`config.mk`:
```
export PLATFORM = ihp-sg13g2
export DESIGN_NAME = pipeline_hazard_ctrl
export DESIGN_NICKNAME = d
export VERILOG_FILES = /design/src/rtl/pipeline_hazard_ctrl.sv
export SDC_FILE = /design/constraint.sdc
export NUM_CORES = 1
export LEC_CHECK = 0
export ABC_AREA = 1
export BUFFER_PORTS_ARGS = -buffer_cell sg13g2_buf_2
export CAP_MARGIN = 30
export CELL_PAD_IN_SITES_DETAIL_PLACEMENT = 1
export CELL_PAD_IN_SITES_GLOBAL_PLACEMENT = 2
export CORE_MARGIN = 20
export CORE_UTILIZATION = 35
export CTS_CLUSTER_SIZE = 7
export DETAILED_ROUTE_END_ITERATION = 16
export PLACE_DENSITY = 0.77
export SYNTH_ARGS = -nofsm -noshare
export SYNTH_HDL_FRONTEND = slang
export SYNTH_SLANG_ARGS = --single-unit
```
`constraint.sdc`:
```
create_clock -name CLK -period 3.5 [get_ports CLK]
set_clock_uncertainty 0.05 [all_clocks]
set_input_delay 0 -clock CLK [delete_from_list [all_inputs] [get_ports CLK]]
set_output_delay 0 -clock CLK [all_outputs]
set_load 0.01 [all_outputs]
```
`src/rtl/pipeline_hazard_ctrl.sv`:
```
// Pipeline hazard controller: stall/flush/update sequencing for a 5-stage pipe.
// Optional data-wait watchdog enabled by defining PIPE_WATCHDOG_EN.
module pipeline_hazard_ctrl #(
   parameter int unsigned WD_LIMIT = 256
) (
   input  logic        CLK,
   input  logic        RST,
   input  logic        ihit,
   input  logic        dhit,
   input  logic        mem_req,
   input  logic        branch_taken,
   input  logic        load_use,
   input  logic        halt_mem,
   output logic        pc_en,
   output logic        ifid_update,
   output logic        idex_update,
   output logic        exmem_update,
   output logic        memwb_update,
   output logic        ifid_flush,
   output logic        idex_flush,
   output logic        exmem_flush,
   output logic        memwb_flush,
   output logic        halted,
   output logic        wd_timeout,
   output logic [31:0] stall_cnt
);

   typedef enum logic [1:0] {
      RUN   = 2'd0,
      DWAIT = 2'd1,
      HALT  = 2'd2
   } state_t;

   // Latch vectors are ordered [3]=IF/ID, [2]=ID/EX, [1]=EX/MEM, [0]=MEM/WB.
   typedef struct packed {
      logic       pc_en;
      logic [3:0] upd;
      logic [3:0] fl;
   } ctrl_t;

   if (WD_LIMIT < 2 || WD_LIMIT > 65535) begin : g_bad_limit
      $error("pipeline_hazard_ctrl: WD_LIMIT must be in 2..65535");
   end

   state_t      state_q, state_d;
   ctrl_t       ctrl;
   logic        data_wait;
   logic        wd_trip;
   logic        count_en;
   logic [31:0] stall_cnt_q, stall_cnt_d;

   assign data_wait = mem_req & ~dhit;

`ifdef PIPE_WATCHDOG_EN
   localparam logic [15:0] WD_LAST = 16'(WD_LIMIT - 1);

   logic [15:0] wait_cnt_q, wait_cnt_d;
   logic        wd_timeout_q, wd_timeout_d;

   assign wd_trip = (state_q == DWAIT) && data_wait && (wait_cnt_q == WD_LAST);

   // Counter is zero on the entry edge and on any edge that leaves DWAIT.
   always_comb begin
      wait_cnt_d = '0;
      if (state_q == DWAIT && state_d == DWAIT)
         wait_cnt_d = wait_cnt_q + 16'd1;
   end

   always_comb begin
      wd_timeout_d = wd_timeout_q | wd_trip;
   end

   always_ff @(posedge CLK or posedge RST) begin
      if (RST) begin
         wait_cnt_q   <= '0;
         wd_timeout_q <= 1'b0;
      end else begin
         wait_cnt_q   <= wait_cnt_d;
         wd_timeout_q <= wd_timeout_d;
      end
   end

   assign wd_timeout = wd_timeout_q;
`else
   assign wd_trip    = 1'b0;
   assign wd_timeout = 1'b0;
`endif

   always_comb begin
      ctrl    = '0;
      state_d = state_q;
      case (state_q)
         HALT: begin
            state_d = HALT;
         end
         default: begin
            state_d = RUN;
            // A taken branch with no fetch yet freezes exactly like a data wait,
            // but only a real data wait parks the FSM in DWAIT.
            if (data_wait || (branch_taken && !ihit)) begin
               ctrl.fl = 4'b0001;
               if (data_wait)
                  state_d = DWAIT;
            end else if (branch_taken) begin
               ctrl.pc_en = 1'b1;
               ctrl.fl    = 4'b1110;
               ctrl.upd   = 4'b0001;
            end else if (!ihit) begin
               ctrl.fl  = 4'b1000;
               ctrl.upd = 4'b0111;
            end else if (load_use) begin
               ctrl.fl  = 4'b0100;
               ctrl.upd = 4'b0011;
            end else begin
               ctrl.pc_en = 1'b1;
               ctrl.upd   = 4'b1111;
            end
            if ((halt_mem && ctrl.upd[0]) || wd_trip)
               state_d = HALT;
         end
      endcase
      if (RST)
         ctrl = '0;
   end

   always_comb begin
      assert ((ctrl.upd & ctrl.fl) == 4'b0000);
   end

   assign count_en = (state_q != HALT) && !ctrl.pc_en;

   always_comb begin
      stall_cnt_d = stall_cnt_q;
      if (count_en && stall_cnt_q != 32'hFFFF_FFFF)
         stall_cnt_d = stall_cnt_q + 32'd1;
   end

   always_ff @(posedge CLK or posedge RST) begin
      if (RST) begin
         state_q     <= RUN;
         stall_cnt_q <= '0;
      end else begin
         state_q     <= state_d;
         stall_cnt_q <= stall_cnt_d;
      end
   end

   assign pc_en        = ctrl.pc_en;
   assign ifid_update  = ctrl.upd[3];
   assign idex_update  = ctrl.upd[2];
   assign exmem_update = ctrl.upd[1];
   assign memwb_update = ctrl.upd[0];
   assign ifid_flush   = ctrl.fl[3];
   assign idex_flush   = ctrl.fl[2];
   assign exmem_flush  = ctrl.fl[1];
   assign memwb_flush  = ctrl.fl[0];
   assign halted       = (state_q == HALT);
   assign stall_cnt    = stall_cnt_q;

endmodule

```
`ihp-sg13g2_excerpts/config.mk`:
```
# Some lines of ihp-sg13g2/config.mk
# A value set with ?= is a default, which the design's own settings replace.
export DONT_USE_CELLS += \
sg13g2_lgcp_1 \
sg13g2_sighold \
sg13g2_slgcp_1 \
sg13g2_dfrbp_2
export MIN_ROUTING_LAYER    ?= Metal2
export MAX_ROUTING_LAYER    ?= Metal5
```
`ihp-sg13g2_excerpts/tech.lef`:
```
# Some lines of ihp-sg13g2/lef/sg13g2_tech.lef
LAYER Metal1
  TYPE ROUTING ;
  DIRECTION HORIZONTAL ;
  PITCH 0.42 ;
  WIDTH 0.16 ;
END Metal1
LAYER Metal2
  TYPE ROUTING ;
  DIRECTION VERTICAL ;
  PITCH 0.48 ;
  WIDTH 0.20 ;
END Metal2
LAYER Metal3
  TYPE ROUTING ;
  DIRECTION HORIZONTAL ;
  PITCH 0.42 ;
  WIDTH 0.20 ;
END Metal3
LAYER Metal4
  TYPE ROUTING ;
  DIRECTION VERTICAL ;
  PITCH 0.48 ;
  WIDTH 0.20 ;
END Metal4
LAYER Metal5
  TYPE ROUTING ;
  DIRECTION HORIZONTAL ;
  PITCH 0.42 ;
  WIDTH 0.20 ;
END Metal5
# Some lines of ihp-sg13g2/lef/sg13g2_stdcell.lef
SITE CoreSite
  CLASS CORE ;
  SIZE 0.48 BY 3.78 ;
END CoreSite
```
`ihp-sg13g2_excerpts/setRC.tcl`:
```
# Some lines of ihp-sg13g2/setRC.tcl
# kohm/um and pF/um, for estimates until the routed wires are extracted.
set_layer_rc -layer Metal2 -resistance 2.53519E-03 -capacitance 1.69121E-04
set_layer_rc -layer Metal3 -resistance 1.54329E-03 -capacitance 1.82832E-04
set_layer_rc -layer Metal4 -resistance 6.31424E-04 -capacitance 1.66454E-04
set_layer_rc -layer Metal5 -resistance 6.84051E-04 -capacitance 8.57431E-05
set_wire_rc -signal -resistance 2.07259E-03 -capacitance 1.73072E-04
set_wire_rc -clock -resistance 2.48603E-03 -capacitance 1.44812E-04
```
`ihp-sg13g2_excerpts/cells.lib`:
```
/* Parts of the Liberty data used for synthesis and timing (excerpt, values as in the source). It
   holds, for a selection of cell families, the type with the most instances after synthesis (run
   1). Some cells of the worst setup path after layout (run 1) are included. Some of that path's
   arcs have their delay table, with only the index points near the path's slews and loads. Where
   several tables fit an arc's edges, the slowest sets its delay; tables that set no delay on this
   path are left out. Further tables are examples, with their first few index points only. Other
   cells, attributes and tables are omitted. */
/* ihp-sg13g2/lib/sg13g2_stdcell_typ_1p20V_25C.lib */
library (sg13g2_stdcell_typ_1p20V_25C) {
  delay_model : table_lookup;
  capacitive_load_unit (1,pf);
  leakage_power_unit : "1pW";
  time_unit : "1ns";
  voltage_unit : "1V";
  input_threshold_pct_fall : 50;
  input_threshold_pct_rise : 50;
  nom_temperature : 25;
  nom_voltage : 1.2;
  output_threshold_pct_fall : 50;
  output_threshold_pct_rise : 50;
  slew_lower_threshold_pct_fall : 20;
  slew_lower_threshold_pct_rise : 20;
  slew_upper_threshold_pct_fall : 80;
  slew_upper_threshold_pct_rise : 80;
  operating_conditions (sg13g2_stdcell_typ_1p20V_25C) {
    process : 1;
    temperature : 25;
    voltage : 1.2;
  }
  lu_table_template (TIMING_DELAY_7x7ds1) {
    variable_1 : input_net_transition;
    variable_2 : total_output_net_capacitance;
  }
  power_lut_template (passive_POWER_7x1ds1) {
    variable_1 : input_transition_time;
  }
  cell (sg13g2_buf_2) {
    area : 9.072;
    pin (X) {
      direction : "output";
      function : "A";
      timing () {
        related_pin : "A";
        timing_sense : positive_unate;
        timing_type : combinational;
        cell_rise (TIMING_DELAY_7x7ds1) {
          index_1 ("0.0186, 0.0966");
          index_2 ("0.001, 0.0468, 0.078");
          values ( \
            "0.0560683, 0.126202, 0.169967", \
            "0.0935084, 0.164723, 0.20844" \
          );
        }
      }
    }
    pin (A) {
      direction : "input";
      capacitance : 0.00261926;
    }
  }
  cell (sg13g2_dfrbpq_1) {
    area : 48.9888;
    cell_leakage_power : 510.516;
    pin (Q) {
      direction : "output";
      function : "IQ";
      timing () {
        related_pin : "CLK";
        timing_sense : non_unate;
        timing_type : rising_edge;
        cell_rise (TIMING_DELAY_7x7ds1) {
          index_1 ("0.0186, 0.0966, 0.174");
          index_2 ("0.001, 0.0234");
          values ( \
            "0.156312, 0.221556", \
            "0.193883, 0.259702", \
            "0.219552, 0.28525" \
          );
        }
      }
    }
    pin (CLK) {
      direction : "input";
      capacitance : 0.00276968;
      internal_power () {
        rise_power (passive_POWER_7x1ds1) {
          index_1 ("0.0186, 0.0966, 0.174");
          values ( \
            "0.0110468, 0.0106605, 0.0106869" \
          );
        }
      }
    }
    pin (D) {
      direction : "input";
      capacitance : 0.00141962;
    }
    pin (RESET_B) {
      direction : "input";
      capacitance : 0.00508666;
    }
    ff (IQ,IQN) {
      clear : "RESET_B'";
      clocked_on : "CLK";
      next_state : "D";
    }
  }
  cell (sg13g2_inv_1) {
    area : 5.4432;
    cell_leakage_power : 63.0032;
    pin (Y) {
      direction : "output";
      function : "!(A)";
    }
    pin (A) {
      direction : "input";
      capacitance : 0.00286745;
    }
  }
  cell (sg13g2_nand2_1) {
    area : 7.2576;
    cell_leakage_power : 81.2456;
    pin (Y) {
      direction : "output";
      function : "!(A*B)";
    }
    pin (A) {
      direction : "input";
      capacitance : 0.00288593;
    }
    pin (B) {
      direction : "input";
      capacitance : 0.00297812;
    }
  }
  cell (sg13g2_nand2_2) {
    area : 10.8864;
    pin (Y) {
      direction : "output";
      function : "!(A*B)";
      timing () {
        related_pin : "A";
        timing_sense : negative_unate;
        timing_type : combinational;
        cell_rise (TIMING_DELAY_7x7ds1) {
          index_1 ("0.0966, 0.174");
          index_2 ("0.001, 0.0468");
          values ( \
            "0.0389719, 0.129352", \
            "0.0479238, 0.162963" \
          );
        }
      }
    }
    pin (A) {
      direction : "input";
      capacitance : 0.00559162;
    }
    pin (B) {
      direction : "input";
      capacitance : 0.00571313;
    }
  }
  cell (sg13g2_nand3_1) {
    area : 9.072;
    pin (Y) {
      direction : "output";
      function : "!(A*B*C)";
      timing () {
        related_pin : "A";
        timing_sense : negative_unate;
        timing_type : combinational;
        cell_fall (TIMING_DELAY_7x7ds1) {
          index_1 ("0.0966, 0.174");
          index_2 ("0.001, 0.0234");
          values ( \
            "0.0694206, 0.217081", \
            "0.0856332, 0.252329" \
          );
        }
      }
    }
    pin (A) {
      direction : "input";
      capacitance : 0.00287977;
    }
    pin (B) {
      direction : "input";
      capacitance : 0.00300949;
    }
    pin (C) {
      direction : "input";
      capacitance : 0.00297917;
    }
  }
  cell (sg13g2_nor2_2) {
    area : 10.8864;
    pin (Y) {
      direction : "output";
      function : "!(A+B)";
      timing () {
        related_pin : "B";
        timing_sense : negative_unate;
        timing_type : combinational;
        cell_rise (TIMING_DELAY_7x7ds1) {
          index_1 ("0.174, 0.3294, 0.6408");
          index_2 ("0.001, 0.0234");
          values ( \
            "0.062146, 0.161613", \
            "0.0767924, 0.204997", \
            "0.0960221, 0.26652" \
          );
        }
      }
    }
    pin (A) {
      direction : "input";
      capacitance : 0.00580332;
    }
    pin (B) {
      direction : "input";
      capacitance : 0.00560432;
    }
  }
  cell (sg13g2_o21ai_1) {
    area : 9.072;
    cell_leakage_power : 126.64;
    pin (Y) {
      direction : "output";
      function : "!((A1+A2)*B1)";
      timing () {
        related_pin : "B1";
        timing_sense : negative_unate;
        timing_type : combinational;
        when : "(!A1 * A2)";
        cell_rise (TIMING_DELAY_7x7ds1) {
          index_1 ("0.0186, 0.0966");
          index_2 ("0.001, 0.0234");
          values ( \
            "0.0262113, 0.103863", \
            "0.049992, 0.147256" \
          );
        }
      }
    }
    pin (A1) {
      direction : "input";
      capacitance : 0.00337155;
    }
    pin (A2) {
      direction : "input";
      capacitance : 0.0033406;
    }
    pin (B1) {
      direction : "input";
      capacitance : 0.00320963;
    }
  }
  cell (sg13g2_xnor2_1) {
    area : 14.5152;
    cell_leakage_power : 194.767;
    pin (Y) {
      direction : "output";
      function : "!(A^B)";
    }
    pin (A) {
      direction : "input";
      capacitance : 0.00562179;
    }
    pin (B) {
      direction : "input";
      capacitance : 0.00508831;
    }
  }
}
```
=== After elaboration in Yosys (flattened, before gate mapping) ===
Index checks and enable logic that the tools add are counted.

* Add/subtract/negate cells: 1
* Eq/ne operators: 3
* Muxes and demuxes: 15
* Bitwise logic cells: 2
* Reductions and logical operators: 7

{| class="wikitable"
|+ Operator list
! operator !! count
|-
| $add 32x1->32 const B || 1
|-
| $ne 32x32->1 const B || 1
|-
| $mux 9 || 3
|-
| $mux 5 || 2
|-
| $mux 4 || 2
|-
| $mux 8 || 1
|-
| $logic_and 1x1->1 || 4
|-
| $mux 1 || 4
|-
| $mux 2 || 2
|-
| $mux 3 || 1
|-
| $eq 2x2->1 const B || 1
|-
| $logic_not 1->1 || 2
|-
| $ne 2x2->1 const B || 1
|-
| $and 1x1->1 || 1
|-
| $logic_or 1x1->1 || 1
|-
| $not 1->1 || 1
|}

* Register bits after elaboration: 34
* Output and inout bits: 43
* Word-level logic and storage cells: 30

=== Depth between registers and ports, before layout ===
Gate-level depths: netlist (run 1).

* Word-level depth: 10
* Gate-level depth with buffers: 14
* Mapped depth without buffers: 13

=== Least setup slack after synthesis (run 1) ===
Ideal clock, no wire load.

* Path kind: reg-to-reg
* From: reg stall_cnt_q[0], in the netlist stall_cnt[0]
* To: reg stall_cnt_q[5], in the netlist stall_cnt[5]
* Setup time: 0.127 ns
* Arrival time: 1.974 ns
* Slack: 1.349 ns
* Stages on the path, launching flop included: 15
* Buffers on the path: 2
* Period minus slack after synthesis: 2.151 ns
* Path through: dfrbpq_1 nand2_2 nor3_2 nand4_1 nor3_2 nand4_1 nor3_2 nand4_1 nor2_2 nand3_1 nand2_2 buf_8 buf_16 nand2_1 o21ai_1

* Cells in the longest elaborated chain, start to end: 2

{| class="wikitable"
|+ RTL lines
! what !! RTL line !! source
|-
| start, declared || 50 || <nowiki>logic [31:0] stall_cnt_q, stall_cnt_d;</nowiki>
|-
| start signal, assigned || 144 || <nowiki>stall_cnt_q <= stall_cnt_d;</nowiki>
|-
| parallel branches: the longest is 2 deep, another holds $add 32x1->32 || - ||
|}

Parallel ways; which one is timed is not known.
A chain may end at the register's enable or synchronous reset.

=== Worst setup path in the final report (run 1) ===
* From: reg stall_cnt_q[0], in the netlist stall_cnt[0]
* To: reg stall_cnt_q[11], in the netlist stall_cnt[11]

The elaborated chain is that of the path after synthesis.

=== Use of the excerpt's cells after synthesis (run 1) ===
{| class="wikitable"
|+ Instances and area
! library cell !! count !! total area (um^2)
|-
| nand2_1 || 39 || 283.0
|-
| dfrbpq_1 || 34 || 1665.6
|-
| o21ai_1 || 25 || 226.8
|-
| inv_1 || 24 || 130.6
|-
| xnor2_1 || 20 || 290.3
|-
| nand2_2 || 15 || 163.3
|-
| nand3_1 || 5 || 45.4
|-
| nor2_2 || 1 || 10.9
|-
| types not in the excerpt (18) || 56 || 727.5
|-
| all cells || 219 || 3543.5
|}

=== Slew, load and delay along the final worst setup path (run 1) ===
With extracted wires. A load is pins plus wire; the timer also models wire resistance, so a delay can differ from the table's value at that load.

* Path kind: reg-to-reg
* Clock arrival at the launching flip-flop: 0.2231 ns

{| class="wikitable"
|+ Arcs
! library cell !! arc !! edges !! input wire delay (ns) !! input slew (ns) !! fanout !! output load (pF) !! arc delay (ns)
|-
| dfrbpq_1 || CLK to Q || rise to rise || 0.0000 || 0.0414 || 4 || 0.0219 || 0.2282
|-
| nand2_2 || A to Y || rise to fall || 0.0001 || 0.0958 || 3 || 0.0184 || 0.0944
|-
| nor3_2 || C to Y || fall to rise || 0.0002 || 0.0755 || 3 || 0.0130 || 0.1187
|-
| nand4_1 || A to Y || rise to fall || 0.0001 || 0.1192 || 3 || 0.0158 || 0.2142
|-
| nor3_2 || C to Y || fall to rise || 0.0001 || 0.2075 || 3 || 0.0127 || 0.1491
|-
| nand4_1 || A to Y || rise to fall || 0.0001 || 0.1349 || 3 || 0.0184 || 0.2425
|-
| nor3_2 || C to Y || fall to rise || 0.0002 || 0.2364 || 6 || 0.0272 || 0.2318
|-
| nand4_1 || A to Y || rise to fall || 0.0004 || 0.2221 || 5 || 0.0231 || 0.3184
|-
| nor2_2 || B to Y || fall to rise || 0.0002 || 0.2941 || 4 || 0.0179 || 0.1653
|-
| nand3_1 || A to Y || rise to fall || 0.0001 || 0.1390 || 3 || 0.0143 || 0.1718
|-
| nand2_2 || A to Y || fall to rise || 0.0001 || 0.1508 || 7 || 0.0255 || 0.1027
|-
| buf_2 || A to X || rise to rise || 0.0003 || 0.0841 || 8 || 0.0349 || 0.1399
|-
| buf_1 || A to X || rise to rise || 0.0003 || 0.0810 || 6 || 0.0240 || 0.1439
|-
| buf_1 || A to X || rise to rise || 0.0002 || 0.1041 || 8 || 0.0413 || 0.2010
|-
| nand2_2 || A to Y || rise to fall || 0.0005 || 0.1732 || 1 || 0.0043 || 0.0708
|-
| o21ai_1 || B1 to Y || fall to rise || 0.0000 || 0.0509 || 1 || 0.0021 || 0.0402
|}

* Arrival time: 2.8589 ns
* Data required time: 3.5450 ns
* Slack: 0.6861 ns

==> flow_metrics.env, run 1 <==
export IMPL_grt_pass1_wl_um=10410
export IMPL_viasPerCell=5.224
export IMPL_core_area_um2=9480
export IMPL_drtAntennaViolNets=0
export IMPL_area_growth_pct=14.80
export IMPL_rsz0062_at_grt="false"
export IMPL_clkSinkCount=34
export IMPL_ir_worst_vdd_uv=1887
export IMPL_vias=1515
export IMPL_syn_nets=227
export IMPL_dp_hpwl_um=5228
export IMPL_critPathLaunch="stall_cnt[0]"
export IMPL_dieHeight_um=140.6
export IMPL_clk_pin_slew_ps=40
export IMPL_power_density_nw_per_um2=219.0
export IMPL_first_pass_iters=4
export IMPL_crit_type="flip-flop to flip-flop"
export IMPL_tightest_slew_ps=294.1
export IMPL_worstHoldStart="branch_taken"
export IMPL_drv_cap=0
export IMPL_initial_core_util=0.3738
export IMPL_n_tap_cell=0
export IMPL_status="completed"
export IMPL_ys_seq_area_frac=0.4701
export IMPL_synthFlopType="dfrbpq_1"
export IMPL_drtIter0Drc=45
export IMPL_insertion_delay_ps=230
export IMPL_use_metal2=0.1187
export IMPL_yosys_warnings=1
export IMPL_track_usage=0.04811
export IMPL_grt_overflow=0
export IMPL_synth_cell_types=26
export IMPL_finalCritPeriodShare=0.8040
export IMPL_port_buffers=49
export IMPL_finalSetupViolations=0
export IMPL_grt_max_degree=9
export IMPL_drcViolationCount=0
export IMPL_timing_rr_start="stall_cnt[0]"
export IMPL_switchingPower_mw=0.1875
export IMPL_crit_path_start_kind="flip-flop"
export IMPL_antenna_found_initial=0
export IMPL_syn_cell_area_um2=3544
export IMPL_drv_fanout=0
export IMPL_fin_setup_tns_ps=0
export IMPL_routed_wl_um=6542
export IMPL_hold_class="input pin to flip-flop"
export IMPL_synth_seq_cells=34
export IMPL_clock_fmax_ghz=0.3554
export IMPL_busiest_layer="Metal2"
export IMPL_fillers=675
export IMPL_max_slew_margin=0.8827
export IMPL_sw_frac_of_total=0.2105
export IMPL_layout_common_cells="buf_2 (50), nand2_1 (39), dfrbpq_1 (34)"
export IMPL_grt_pass1_vias=1673
export IMPL_pwr_share_seq=0.643
export IMPL_h_tree_depth=3
export IMPL_die_width_um=140.6
export IMPL_hold_violations=0
export IMPL_critPathRequiredTime_ps=3540
export IMPL_cp_arrival_ps=2860
export IMPL_n_antenna_cell=0
export IMPL_final_util=0.4291
export IMPL_io_pins=51
export IMPL_cts_tree="built"
export IMPL_cp_max_fo=8
export IMPL_power_frac_clock=0.222
export IMPL_grt_use_metal4=0
export IMPL_place_area_um2=3856
export IMPL_clockRootBuffer="buf_4"
export IMPL_cts_buffers=9
export IMPL_dieArea_um2=19770
export IMPL_clockBufferDepth=2
export IMPL_pwr_share_comb=0.135
export IMPL_final_common_cell="buf_2"
export IMPL_fin_hold_ws_ps=36.62
export IMPL_p_leak_nw=331.3
export IMPL_use_metal3=0.07858
export IMPL_final_area_um2=4068
export IMPL_syn_area_per_cell_um2=16.18
export IMPL_drt_wirelength_per_cell_um=22.56
export IMPL_slew_viol_final=0
export IMPL_final_nets=294
export IMPL_end_kind="flip-flop"
export IMPL_cts_setup_buffers=0
export IMPL_globalplace_congestion=0.5289
export IMPL_drive_gt1_frac=0.2759
export IMPL_cell_internal_pwr_mw=0.7030
export IMPL_period_needed_ps=2814
export IMPL_syn_inst=219
export IMPL_rows=25
==> sequential cells by signal (all words and copies together) (netlist names) <==
| name | count |
|---|---|
| stall_cnt | 32 |
| state_q | 2 |
==> routing by layer <==
layer,wire length [um],vias up
Metal5,0,-
Metal4,37,0
Metal1,-,862
Metal2,3478,648
Metal3,3026,5
==> cell type report <==
cell class	instances	area, um^2	area share
Clock buffer	9	130.6	0.03211
Timing Repair Buffer	63	575.2	0.1414
Tie cell	1	7.258	0.001784
Clock inverter	6	32.66	0.008029
Inverter	25	137.9	0.03390
Sequential cell	34	1666	0.4095
Multi-Input combinational cell	152	1519	0.3733
==> power groups by stage <==
stage | registers [mW] | logic, mW | clock network (mW)
final | 0.573 | 0.120 | 0.198
after global routing | 0.575 | 0.137 | 0.220
after CTS | 0.573 | 0.124 | 0.205
after detailed placement | 0.580 | 0.121 | 0
after global placement | 0.578 | 0.119 | 0
after floorplan | 0.582 | 0.110 | 0
==> Yosys cell counts (4+ instances only) <==
cell type  instances  area (um^2)
a21oi_1            5        45.36
dfrbpq_1          34         1666
inv_1             24        130.6
nand2_1           39        283.0
nand2_2           15        163.3
nand3_1            5        45.36
nand4_1            5        54.43
nor2_1            13        94.35
nor3_1             4        36.29
o21ai_1           25        226.8
xnor2_1           20        290.3
xor2_1             7        101.6
==> path summary, 6_finish.rpt <==
path	end	slack, ps	cells past startpoint
min in group asynchronous	stall_cnt[18]	80	2
worst max-delay path	stall_cnt[11]	690	15
max in group asynchronous	stall_cnt[27]	2770	4
worst min-delay path	state_q[1]	40	3
worst max register to register	stall_cnt[11]	690	15
worst min register to register	stall_cnt[7]	250	2
==> logic make-up (layout without fill, tap and decap cells) <==
logic type             count (synthesis)  in the layout  synth area share
AO/OA/AOI/OAI                         32             32           0.08345
XOR/XNOR                              27             27            0.1106
buffers and inverters                 32            103           0.09934
flip-flops                            34             34            0.4701
other                                  1              1          0.002048
AND/OR/NAND/NOR                       93             93            0.2345
==> worst max-delay path: stages, from the launching register on <==
cell	delay (ps)
dfrbpq_1	230
nand2_2	90
nor3_2	120
nand4_1	210
nor3_2	150
nand4_1	240
nor3_2	230
nand4_1	320
nor2_2	170
nand3_1	170
nand2_2	100
buf_2	140
buf_1	140
buf_1	200
nand2_2	70
o21ai_1	40
==> stage by stage <==
stage,setup slack [ps],total power [mW],cells
6_report,686.1,0.8908,290
5_1_grt,350.8,0.9318,290
4_1_cts,644.4,0.9021,290
3_5_place_dp,658.9,0.7005,272
3_3_place_gp,827.3,0.6972,272
2_1_floorplan,1349,0.6920,219
==> timing repair <==
action                    CTS  global route
hold buffers                3             0
gates resized for setup     0             0
hold endpoints to repair    2             0
No activity file was read; power rests on OpenSTA's default activity.
==> run 2, diff against run 1 <==
clock period = 2.9 ns   (was 3.5 ns; I/O delays follow)
==> run 2 against run 1 <==
Global-route usage down 0.19 points. Flip-flop and latch count unchanged. Non-clock buffer count up 2. First-iteration DRC count up 36%. Clock power up 18%. Register-to-register slack worse by 290 ps. Maximum frequency up 12%. Power up 20%. Count of clock-buffer cells in the layout unchanged. Critical endpoint is now stall_cnt[4]. Largest cell class unchanged. Largest power group unchanged.
==> flow_metrics.env, run 2 (synthesis gave the netlist of run 1 again) <==
export IMPL_grt_overflow=0
export IMPL_critPathRequiredTime_ps=2940
export IMPL_viasPerCell=5.219
export IMPL_max_slew_margin=0.9042
export IMPL_insertion_delay_ps=230
export IMPL_clockBufferDepth=2
export IMPL_drtIter0Drc=61
export IMPL_status="completed"
export IMPL_drv_fanout=0
export IMPL_final_common_cell="buf_2"
export IMPL_hold_violations=0
export IMPL_tightest_slew_ps=240.3
export IMPL_clk_pin_slew_ps=40
export IMPL_p_leak_nw=327.6
export IMPL_drcViolationCount=0
export IMPL_final_nets=296
export IMPL_rsz0062_at_grt="false"
export IMPL_io_pins=51
export IMPL_n_antenna_cell=0
export IMPL_cts_buffers=9
export IMPL_end_kind="flip-flop"
export IMPL_grt_pass1_vias=1656
export IMPL_crit_slowest_cell="nand4_1"
export IMPL_vias=1524
export IMPL_area_growth_pct=15.26
export IMPL_drt_wirelength_per_cell_um=21.72
export IMPL_clkSinkCount=34
export IMPL_track_usage=0.04621
export IMPL_place_area_um2=3872
export IMPL_drv_cap=0
export IMPL_power_density_nw_per_um2=262.2
export IMPL_fillers=681
export IMPL_die_width_um=140.6
export IMPL_drive_gt1_frac=0.2774
export IMPL_ir_worst_vdd_uv=6815
export IMPL_cts_setup_buffers=0
export IMPL_dieHeight_um=140.6
export IMPL_first_pass_iters=4
export IMPL_crit_path_start_kind="flip-flop"
export IMPL_antenna_found_initial=0
export IMPL_clock_fmax_ghz=0.3992
export IMPL_cp_arrival_ps=2550
export IMPL_finalSetupViolations=0
export IMPL_rows=25
export IMPL_slew_viol_final=0
export IMPL_crit_type="flip-flop to flip-flop"
export IMPL_h_tree_depth=3
export IMPL_layout_common_cells="buf_2 (51), nand2_1 (39), dfrbpq_1 (34)"
export IMPL_core_area_um2=9480
export IMPL_grt_max_degree=9
export IMPL_port_buffers=49
export IMPL_fin_setup_tns_ps=0
export IMPL_cts_tree="built"
export IMPL_clockRootBuffer="buf_4"
export IMPL_globalplace_congestion=0.5330
export IMPL_dieArea_um2=19770
export IMPL_multi_input_area_um2=1519
export IMPL_crit_chain="nand2_2 > nor3_2 > nand4_1 > nor3_2 > nand4_1 > nor3_2 > nand4_1 > nor2_2 > nand3_1 > nand2_2 > buf_1 > buf_1 > nand2_1 > o21ai_1"
export IMPL_max_stage_delay_ps=240
export IMPL_final_area_um2=4084
export IMPL_initial_core_util=0.3738
export IMPL_regArea_um2=1666
export IMPL_reg2reg_slack_ps=390
export IMPL_drtAntennaViolNets=0
export IMPL_n_tap_cell=0
export IMPL_period_needed_ps=2505
export IMPL_dp_hpwl_um=5091
export IMPL_largest_reg_flops=32
export IMPL_routed_wl_um=6342
export IMPL_finalCritPeriodShare=0.8638
export IMPL_grt_pass1_wl_um=10110
export IMPL_hold_class="input pin to flip-flop"
export IMPL_cp_max_fo=8
## run 2: cell count changes in the layout (fill, tap and decap cells not counted), sizes merged
cell | before | now
buf | 69 | 71
## run 2: final timing paths
check	cells past startpoint	to	startpoint
worst max-delay path	14	stall_cnt[4]	stall_cnt[0]
worst min-delay path	3	state_q[1]	branch_taken
worst max register to register	14	stall_cnt[4]	stall_cnt[0]
worst min register to register	2	stall_cnt[22]	stall_cnt[22]
max in group asynchronous	5	stall_cnt[6]	RST
min in group asynchronous	2	state_q[1]	RST
## run 2: routing by layer
metal	GRT usage	wire (um)
Metal5	0	0
Metal4	0	15
Metal3	0.07714	2985
Metal2	0.1118	3342
## run 2: worst max-delay path: cells and delay by family, from the launching register on
family	cells	cell delay, ps
simple gates	11	1700
flops	1	230
compound gates	1	40
buf+inv	2	360
## run 2: cell type report
cell class | count | area share
Clock buffer | 9 | 0.03199
Multi-Input combinational cell | 152 | 0.3718
Tie cell | 1 | 0.001777
Inverter | 25 | 0.03376
Sequential cell | 34 | 0.4078
Timing Repair Buffer | 65 | 0.1448
Clock inverter | 6 | 0.007996
## run 2: timing repair
item | CTS | global route
hold buffers | 3 | 0
gates resized for setup | 0 | 0
endpoints found under the hold margin | 2 | 0
## run 2: stage by stage
stage | setup WS, ps | util | total power, mW | hold WS [ps] | std cells
after floorplan | 749.2 | - | 0.8351 | -7.076 | 219
after global placement | 494.1 | 0.4084 | 0.8438 | 120.7 | 274
after detailed placement | 347.2 | 0.4084 | 0.8468 | 123.3 | 274
after CTS | 330.2 | 0.4308 | 1.086 | 21.84 | 292
after global routing | 9.685 | 0.4308 | 1.121 | 13.70 | 292
final | 395.0 | 0.4308 | 1.071 | 32.07 | 292
## run 2: power by group
group	switching (mW)	total [mW]	internal, mW
combinational	0.0872	0.146	0.0590
clock	0.114	0.234	0.120
sequential	0.0203	0.691	0.671
total	0.221	1.07	0.849
==> run 3, diff against run 2 <==
--- a/config.mk
+++ b/config.mk
@@ -16,4 +16,5 @@
 export DETAILED_ROUTE_END_ITERATION = 16
 export PLACE_DENSITY = 0.77
+export SETUP_SLACK_MARGIN = 0.1
 export SYNTH_ARGS = -nofsm -noshare
 export SYNTH_HDL_FRONTEND = slang
--- a/constraint.sdc
+++ b/constraint.sdc
@@ -3,3 +3,3 @@
 set_input_delay 0 -clock CLK [delete_from_list [all_inputs] [get_ports CLK]]
 set_output_delay 0 -clock CLK [all_outputs]
-set_load 0.01 [all_outputs]
+set_load 0.1 [all_outputs]
==> run 3 against run 2 <==
Maximum frequency is 4.6% higher. First-iteration DRC count is 11% lower. Wire length is 6.3% higher. Largest cell class unchanged. Highest routed layer unchanged.
==> flow_metrics.env, run 3 (synthesis gave the netlist of run 1 again) <==
export IMPL_status="completed"
export IMPL_period_needed_ps=2395
export IMPL_max_slew_margin=0.9104
export IMPL_critPathRequiredTime_ps=2940
export IMPL_antenna_found_initial=0
export IMPL_fin_setup_tns_ps=0
export IMPL_rsz0062_at_grt="false"
export IMPL_slew_viol_final=0
export IMPL_drv_cap=0
export IMPL_ir_worst_vdd_uv=4589
export IMPL_grt_overflow=0
export IMPL_insertion_delay_ps=230
export IMPL_cts_tree="built"
export IMPL_viasPerCell=5.235
export IMPL_crit_path_start_kind="flip-flop"
export IMPL_n_antenna_cell=0
export IMPL_io_pins=51
export IMPL_drcViolationCount=0
export IMPL_r2r_cells=14
export IMPL_finalCritPeriodShare=0.8259
export IMPL_wl_metal4_um=5
export IMPL_crit_chain="nand2_2 > nor3_2 > nand4_1 > nor3_2 > nand4_1 > nor3_2 > nand4_1 > nor2_2 > nand3_1 > nand2_2 > buf_1 > buf_1 > nand2_1 > o21ai_1"
export IMPL_end_kind="flip-flop"
export IMPL_grt_pass1_wl_um=10660
export IMPL_die_width_um=140.6
export IMPL_final_common_cell="buf_2"
export IMPL_rows=25
export IMPL_max_stage_delay_ps=230
export IMPL_final_util=0.4390
export IMPL_cp_max_fo=8
export IMPL_grt_max_degree=9
export IMPL_crit_slowest_cell="dfrbpq_1"
export IMPL_first_pass_iters=4
export IMPL_dieHeight_um=140.6
export IMPL_globalplace_congestion=0.5292
export IMPL_routed_wl_um=6742
export IMPL_wl_metal3_um=3177
export IMPL_track_usage=0.04898
export IMPL_hold_class="input pin to async pin"
export IMPL_drtAntennaViolNets=0
export IMPL_clockRootBuffer="buf_4"
export IMPL_drtIter0Drc=54
export IMPL_drive_gt1_frac=0.2682
export IMPL_tightest_slew_ps=224.7
export IMPL_n_tap_cell=0
export IMPL_port_buffers=49
export IMPL_dp_hpwl_um=5407
export IMPL_dieArea_um2=19770
export IMPL_h_tree_depth=3
export IMPL_largest_reg_flops=32
export IMPL_clk_pin_slew_ps=40
export IMPL_finalSetupViolations=0
export IMPL_initial_core_util=0.3738
export IMPL_crit_type="flip-flop to flip-flop"
export IMPL_reg2reg_slack_ps=500
export IMPL_drt_wirelength_per_cell_um=22.32
export IMPL_p_leak_nw=321.7
export IMPL_core_area_um2=9480
export IMPL_power_density_nw_per_um2=289.7
export IMPL_timing_rr_start="stall_cnt[0]"
export IMPL_clock_fmax_ghz=0.4175
export IMPL_vias=1581
export IMPL_rr_endpoint="stall_cnt[14]"
export IMPL_cp_arrival_ps=2440
export IMPL_drv_fanout=0
export IMPL_cts_buffers=9
export IMPL_clkSinkCount=34
export IMPL_hold_violations=0
export IMPL_final_nets=306
export IMPL_clockBufferDepth=2
export IMPL_wirelength_metal2_um=3560
export IMPL_layout_common_cells="buf_2 (49), nand2_1 (39), dfrbpq_1 (34)"
export IMPL_area_growth_pct=17.46
export IMPL_grt_pass1_vias=1742
-- run 3: what timing repair did --
action	CTS	global route
setup buffers	0	1
hold endpoints to repair	2	0
gates resized for setup	0	0
hold buffers	3	0
endpoints found under the setup margin	0	2
-- run 3: final cells by class --
type / count / area (um^2)
fill: 694 / 5318
sequential: 34 / 1666
multi-input combinational: 152 / 1528
timing repair buffer: 75 / 660.4
inverter: 25 / 137.9
clock buffer: 9 / 130.6
clock inverter: 6 / 32.66
tie: 1 / 7.258
-- run 3: per-layer routing --
layer	vias to the layer above	GRT usage	share of wire
Metal4	0	0	0.00074
Metal5	-	0	0
Metal1	886	-	-
Metal2	693	0.1133	0.53
Metal3	2	0.08576	0.47
-- run 3: through the flow --
stage | instance area, um^2 | cells | hold slack (ps) | power [mW] | setup WS (ps)
after floorplan | 3553 | 219 | 48.79 | 0.9541 | 83.02
after global routing | 4162 | 302 | 12.90 | 1.259 | 210.8
after detailed placement | 3943 | 283 | 124.8 | 0.9759 | 371.2
after CTS | 4155 | 301 | 19.53 | 1.220 | 346.0
final | 4162 | 302 | 17.48 | 1.206 | 504.9
after global placement | 3943 | 283 | 123.3 | 0.9717 | 513.1
-- run 3: worst max-delay path, delay by kind of cell, from the launching register on --
family	cells	cell delay (ps)
AOI/OAI and AO/OA	1	50
DFF	1	230
and+or+nand+nor	11	1570
buffers and inverters	2	340
-- run 3: power breakdown --
part,internal [mW],switching [mW]
logic,0.0660,0.210
clock network,0.120,0.118
registers,0.671,0.0214
total,0.856,0.349
-- run 3: worst max path at each step --
stage                      start            end  slack, ps
floorplan                    RST   stall_cnt[5]         80
global placement    stall_cnt[0]   stall_cnt[5]        510
detailed placement  stall_cnt[0]   stall_cnt[5]        370
CTS                 stall_cnt[0]  stall_cnt[14]        350
global route        stall_cnt[0]   stall_cnt[5]        210
finish              stall_cnt[0]  stall_cnt[14]        500
